**src/rtl/pulse_stretch_pkg.sv**
```systemverilog
// Shared types and default sizes for the multi-channel pulse stretcher.
package pulse_stretch_pkg;

  localparam int DEF_WIDTH = 48;
  localparam int DEF_CNT_W = 8;

  typedef enum logic [1:0] {
    ST_IDLE   = 2'd0,
    ST_ACTIVE = 2'd1,
    ST_DEAD   = 2'd2
  } state_e;

endpackage

```
**src/rtl/pulse_stretch_chan.sv**
```systemverilog
// One channel of the pulse stretcher: edge detect, IDLE/ACTIVE/DEAD sequencing
// with a shared width/dead-time counter, and a sticky lost-edge flag.
module pulse_stretch_chan
  import pulse_stretch_pkg::*;
#(
  parameter int CNT_W = DEF_CNT_W
) (
  input  logic             clk,
  input  logic             rst_n,
  input  logic             sig_in_i,
  input  logic             chan_en_i,
  input  logic [CNT_W-1:0] stretch_len_i,
  input  logic [CNT_W-1:0] dead_len_i,
  input  logic             retrig_en_i,
  input  logic             clr_lost_i,
  output logic             sig_out_o,
  output logic             busy_o,
  output logic             lost_edge_o
);

  localparam logic [CNT_W-1:0] CNT_ZERO = '0;
  localparam logic [CNT_W-1:0] CNT_ONE  = CNT_W'(1);

  state_e           state_q, state_d;
  logic [CNT_W-1:0] cnt_q, cnt_d;
  logic             sig_d_q;
  logic             arm_q, arm_d;
  logic             sig_out_q, busy_q;
  logic             lost_q, lost_d;
  logic             lost_set;
  logic             edge_det;
  logic             trig;

  function automatic logic [CNT_W-1:0] load_len(input logic [CNT_W-1:0] len);
    return (len == CNT_ZERO) ? CNT_ONE : len;
  endfunction

  // arm_q stays low until sig_in has been seen low after reset, so a level
  // held high across reset release is not mistaken for a rising edge.
  assign arm_d    = arm_q | ~sig_in_i;
  assign edge_det = sig_in_i & ~sig_d_q & arm_q;
  assign trig     = edge_det & chan_en_i;

  always_comb begin
    state_d  = state_q;
    cnt_d    = cnt_q;
    lost_set = 1'b0;
    case (state_q)
      ST_IDLE: begin
        if (trig) begin
          state_d = ST_ACTIVE;
          cnt_d   = load_len(stretch_len_i);
        end
      end
      ST_ACTIVE: begin
        if (trig && retrig_en_i) begin
          cnt_d = load_len(stretch_len_i);
        end else begin
          lost_set = trig;
          if (cnt_q <= CNT_ONE) begin
            if (dead_len_i == CNT_ZERO) begin
              state_d = ST_IDLE;
              cnt_d   = CNT_ZERO;
            end else begin
              state_d = ST_DEAD;
              cnt_d   = dead_len_i;
            end
          end else begin
            cnt_d = cnt_q - CNT_ONE;
          end
        end
      end
      ST_DEAD: begin
        // Edges here, including the expiry cycle, are discarded and counted as lost.
        lost_set = trig;
        if (cnt_q <= CNT_ONE) begin
          state_d = ST_IDLE;
          cnt_d   = CNT_ZERO;
        end else begin
          cnt_d = cnt_q - CNT_ONE;
        end
      end
      default: begin
        state_d = ST_IDLE;
        cnt_d   = CNT_ZERO;
      end
    endcase
  end

  always_comb begin
    lost_d = lost_q;
    if (lost_set) begin
      lost_d = 1'b1;
    end else if (clr_lost_i) begin
      lost_d = 1'b0;
    end
  end

  always_ff @(posedge clk or negedge rst_n) begin
    if (!rst_n) begin
      state_q   <= ST_IDLE;
      cnt_q     <= CNT_ZERO;
      sig_d_q   <= 1'b0;
      arm_q     <= 1'b0;
      sig_out_q <= 1'b0;
      busy_q    <= 1'b0;
      lost_q    <= 1'b0;
    end else begin
      state_q   <= state_d;
      cnt_q     <= cnt_d;
      sig_d_q   <= sig_in_i;
      arm_q     <= arm_d;
      sig_out_q <= (state_d == ST_ACTIVE);
      busy_q    <= (state_d != ST_IDLE);
      lost_q    <= lost_d;
    end
  end

  assign sig_out_o   = sig_out_q;
  assign busy_o      = busy_q;
  assign lost_edge_o = lost_q;

endmodule

```
**src/rtl/pulse_stretch_multi.sv**
```systemverilog
// WIDTH independent pulse stretchers sharing length, dead-time and mode controls.
module pulse_stretch_multi
  import pulse_stretch_pkg::*;
#(
  parameter int WIDTH = DEF_WIDTH,
  parameter int CNT_W = DEF_CNT_W
) (
  input  logic             clk,
  input  logic             rst_n,
  input  logic [WIDTH-1:0] sig_in,
  input  logic [WIDTH-1:0] chan_en,
  input  logic [CNT_W-1:0] stretch_len,
  input  logic [CNT_W-1:0] dead_len,
  input  logic             retrig_en,
  input  logic             clr_lost,
  output logic [WIDTH-1:0] sig_out,
  output logic [WIDTH-1:0] busy,
  output logic [WIDTH-1:0] lost_edge
);

  genvar gi;
  generate
    for (gi = 0; gi < WIDTH; gi++) begin : g_chan
      pulse_stretch_chan #(
        .CNT_W(CNT_W)
      ) u_chan (
        .clk          (clk),
        .rst_n        (rst_n),
        .sig_in_i     (sig_in[gi]),
        .chan_en_i    (chan_en[gi]),
        .stretch_len_i(stretch_len),
        .dead_len_i   (dead_len),
        .retrig_en_i  (retrig_en),
        .clr_lost_i   (clr_lost),
        .sig_out_o    (sig_out[gi]),
        .busy_o       (busy[gi]),
        .lost_edge_o  (lost_edge[gi])
      );
    end
  endgenerate

endmodule

```
**config.mk**
```make
export PLATFORM = ihp-sg13g2
export DESIGN_NAME = pulse_stretch_multi
export DESIGN_NICKNAME = d
export VERILOG_FILES = /design/src/rtl/pulse_stretch_pkg.sv /design/src/rtl/pulse_stretch_chan.sv /design/src/rtl/pulse_stretch_multi.sv
export SDC_FILE = /design/constraint.sdc
export NUM_CORES = 2
export LEC_CHECK = 0
export BUFFER_PORTS_ARGS = -buffer_cell sg13g2_buf_2
export CORE_AREA = 20 20 488 491
export CTS_CLUSTER_SIZE = 5
export DETAILED_ROUTE_END_ITERATION = 8
export DIE_AREA = 0 0 508 511
export HOLD_SLACK_MARGIN = 0.12
export PLACE_DENSITY_LB_ADDON = 0.2
export SLEW_MARGIN = 20
export SYNTH_ARGS = -nofsm -noshare
export SYNTH_HDL_FRONTEND = slang
export SYNTH_SLANG_ARGS = --single-unit
export TNS_END_PERCENT = 50
```
**constraint.sdc**
```tcl
create_clock -name clk -period 1.6 [get_ports clk]
set_clock_uncertainty 0.15 [all_clocks]
set_input_delay 0.16 -clock clk [delete_from_list [all_inputs] [get_ports clk]]
set_output_delay 0.16 -clock clk [all_outputs]
set_load 0.05 [all_outputs]
```
==> flow_metrics.tcl <==
set metrics [dict create \
    mostFrequentLayoutCells "dfrbpq_1 (672), buf_1 (602), o21ai_1 (525)" \
    avgSynthCellArea_um2 14.7 \
    tap_cells 0 \
    fin_crit_ns 1.60 \
    gp_congestion 0.507 \
    path_class "in -> reg" \
    worstPathRequired_ns 1.72 \
    core_area_mm2 0.217 \
    crit_top_cell "buf_2" \
    post-route-cell-area_mm2 0.0900 \
    grt_pass1_vias 39309 \
    final_net_count 5902 \
    p_int_mw 59.1 \
    dr.first_iter.drc_count 2505 \
    firstDrtPassIters 5 \
    critPathCaptureType "flip-flop" \
    placement.io_buffers 259 \
    grt_pass1_wl_mm 290 \
    slew-limit-headroom 0.764 \
    drv_slew 0 \
    startpoint_type "input port" \
    synth_cell_type_count 37 \
    area_growth_pct 18.2 \
    grt_overflow 0 \
    setup_viol 0 \
    ys_seq_area_frac 0.432 \
    fmax_mhz 626 \
    die_w_um 508 \
    place_ws_ns -0.281 \
    cts-root-buf "buf_16" \
    die_area_mm2 0.260 \
    clock_latency_ns 0.41 \
    worst_slew_pin_slew_ns 0.591 \
    p_sw_frac 0.306 \
    cts_made_buffers 184 \
    total_power_mw 85.1 \
    wire_per_inst_um 33.9 \
    drcViolationCount 0 \
    utilization 0.414 \
    synthMuxAreaShare 0.00477 \
    cts_tree "built" \
    synth-xor-area-share 0 \
    status "finished, violations left" \
    combPwrFrac 0.302 \
    cp_cell_sequence "dlygate4sd3_1 > buf_2 > inv_4 > buf_2 > buf_8 > or3_1 > a21oi_1 > buf_2 > a22oi_1 > o21ai_1" \
    cpPeakStageDelay_ns 0.35 \
    place_area_mm2 0.0784 \
    die_y_um 511 \
    cap_violations 0 \
    synth-compound-area-share 0.231 \
    clkTransAtPathRegs_ns 0.02 \
    critical_path_arrival_ns 1.71 \
    post-dp-hpwl_mm 148 \
    synth_fp_nets 5293 \
    htreeDepth 5 \
    p_clk_frac 0.285 \
    viasPerCell 6.81 \
    synth_comb_area_leader "compound AO/OA/AOI/OAI gates" \
    finalWirelength_mm 196 \
    syn-cell-area_mm2 0.0761 \
    p_leak_nw 8590 \
    ios 260 \
    hold_viol_final 0 \
    grt_max_degree 17 \
    ir_worst_vdd_mv 20.4 \
    drv_fanout 1 \
    final_common_cell "dfrbpq_1" \
    post-route-period-util 0.998 \
    initial_core_util 0.350 \
    power_density_mw_per_mm2 946 \
    num_vias 39428 \
    p_switching_mw 26.0 \
    postLayoutSetupSlackWorst_ns 0.00373 \
    crit_slowest_cell "dlygate4sd3_1" \
    synthFlopType "dfrbpq_1" \
    grt_usage 0.0952 \
    clockBufferDepth 4 \
    layout-drive-gt1-share 0.140 \
    row_count 123 \
    final_antenna_net_count 0 \
    path_max_fanout 8 \
    hold_path.class "reg -> reg" \
    cts_sinks 672 \
    rsz0062_at_grt "no" \
    antenna_found_initial 1 \
    synth-simple-area-share 0.210 \
    seq_power_share 0.413 \
    violations "fanout limit" \
    yosys_warnings 1 \
    synth_cells 5177 \
    synth_seq_cells 672 \
]
-- routing by layer --
layer / routed length, um / part of all wire / track usage
Metal2: 98300 / 0.50 / 0.224
Metal3: 90800 / 0.46 / 0.160
Metal4: 7180 / 0.037 / 0.00300
Metal5: 23 / 0.00012 / 0
-- synth_stat cells (80+ instances only) --
cell type	instances	share of area
nand2b_1	228	0.027
a21o_1	86	0.014
nor3_1	221	0.026
nor2b_1	152	0.018
a221oi_1	320	0.061
a21oi_1	273	0.033
buf_1	481	0.046
o21ai_1	525	0.063
buf_4	80	0.015
a22oi_1	405	0.058
nand2_1	278	0.027
dfrbpq_1	672	0.43
inv_1	262	0.019
and2_1	154	0.018
nor2_1	309	0.029
buf_2	272	0.032
-- power groups by stage --
stage,Clock [mW],Combinational (mW),Sequential [mW]
CTS,24.4,25.5,35.1
global route,25.2,28.5,35.7
detailed placement,0,25.2,35.2
floorplan,0,21.8,33.0
finish,24.2,25.7,35.1
global placement,0,25.0,35.2
-- cell families (layout without fill, tap and decap cells) --
kind of cell           Yosys count  in the layout
buffers and inverters         1123           1738
AND/OR/NAND/NOR               1740           1740
flip-flops                     672            672
AO/OA/AOI/OAI                 1622           1622
multiplexers                    20             20
other                            0              1
-- worst max-delay path: cells and delay by family --
family / cells / cell delay [ns]
AOI/OAI and AO/OA: 3 / 0.47
buffers and inverters: 6 / 0.91
and+or+nand+nor: 1 / 0.17
-- through the flow --
step           hold slack, ns  std cells  setup TNS (ns)
6_report                0.127       5793               0
5_1_grt                 0.138       5792               0
2_1_floorplan          0.0422       5177               0
4_1_cts                 0.130       5789               0
3_3_place_gp            0.112       5424          -22.59
3_5_place_dp            0.113       5424          -18.85
-- path summary, 6_finish.rpt --
check,endpoint,slack [ns],start,depth (start not counted)
min in group asynchronous,g_chan[2].u_chan.busy_o,0.28,rst_n,3
min,g_chan[1].u_chan.arm_q,0.13,g_chan[1].u_chan.arm_q,1
min reg2reg,g_chan[1].u_chan.arm_q,0.13,g_chan[1].u_chan.arm_q,1
max reg2reg,g_chan[3].u_chan.cnt_q[3],0.09,g_chan[3].u_chan.cnt_q[2],6
max,g_chan[5].u_chan.cnt_q[4],0.004,retrig_en,10
max in group asynchronous,g_chan[13].u_chan.cnt_q[2],0.46,rst_n,6
-- sequential cells by signal, indices dropped and copies added, names as in the netlist --
name / cells
g_chan.u_chan.cnt_q: 384
g_chan.u_chan.state_q: 73
g_chan.u_chan.arm_q: 48
g_chan.u_chan.busy_o: 48
g_chan.u_chan.lost_edge_o: 48
g_chan.u_chan.sig_d_q: 48
g_chan.u_chan.sig_out_o: 23
-- repair_timing --
| item | CTS | global route |
|---|---|---|
| setup endpoints to repair | 0 | 39 |
| hold buffers | 173 | 0 |
| endpoints found under the hold margin | 554 | 0 |
| setup buffers | 0 | 3 |
| gates resized for setup | 0 | 17 |
-- cell type report --
type	count	area [um^2]
diodes	1	5.44
inverters	263	1440
flip-flops and latches	672	32900
repair buffers	1283	12900
multi-input cells	3382	34000
clock buffers	192	8690
fillers	13353	127000
(Power assumes the default switching activity.)
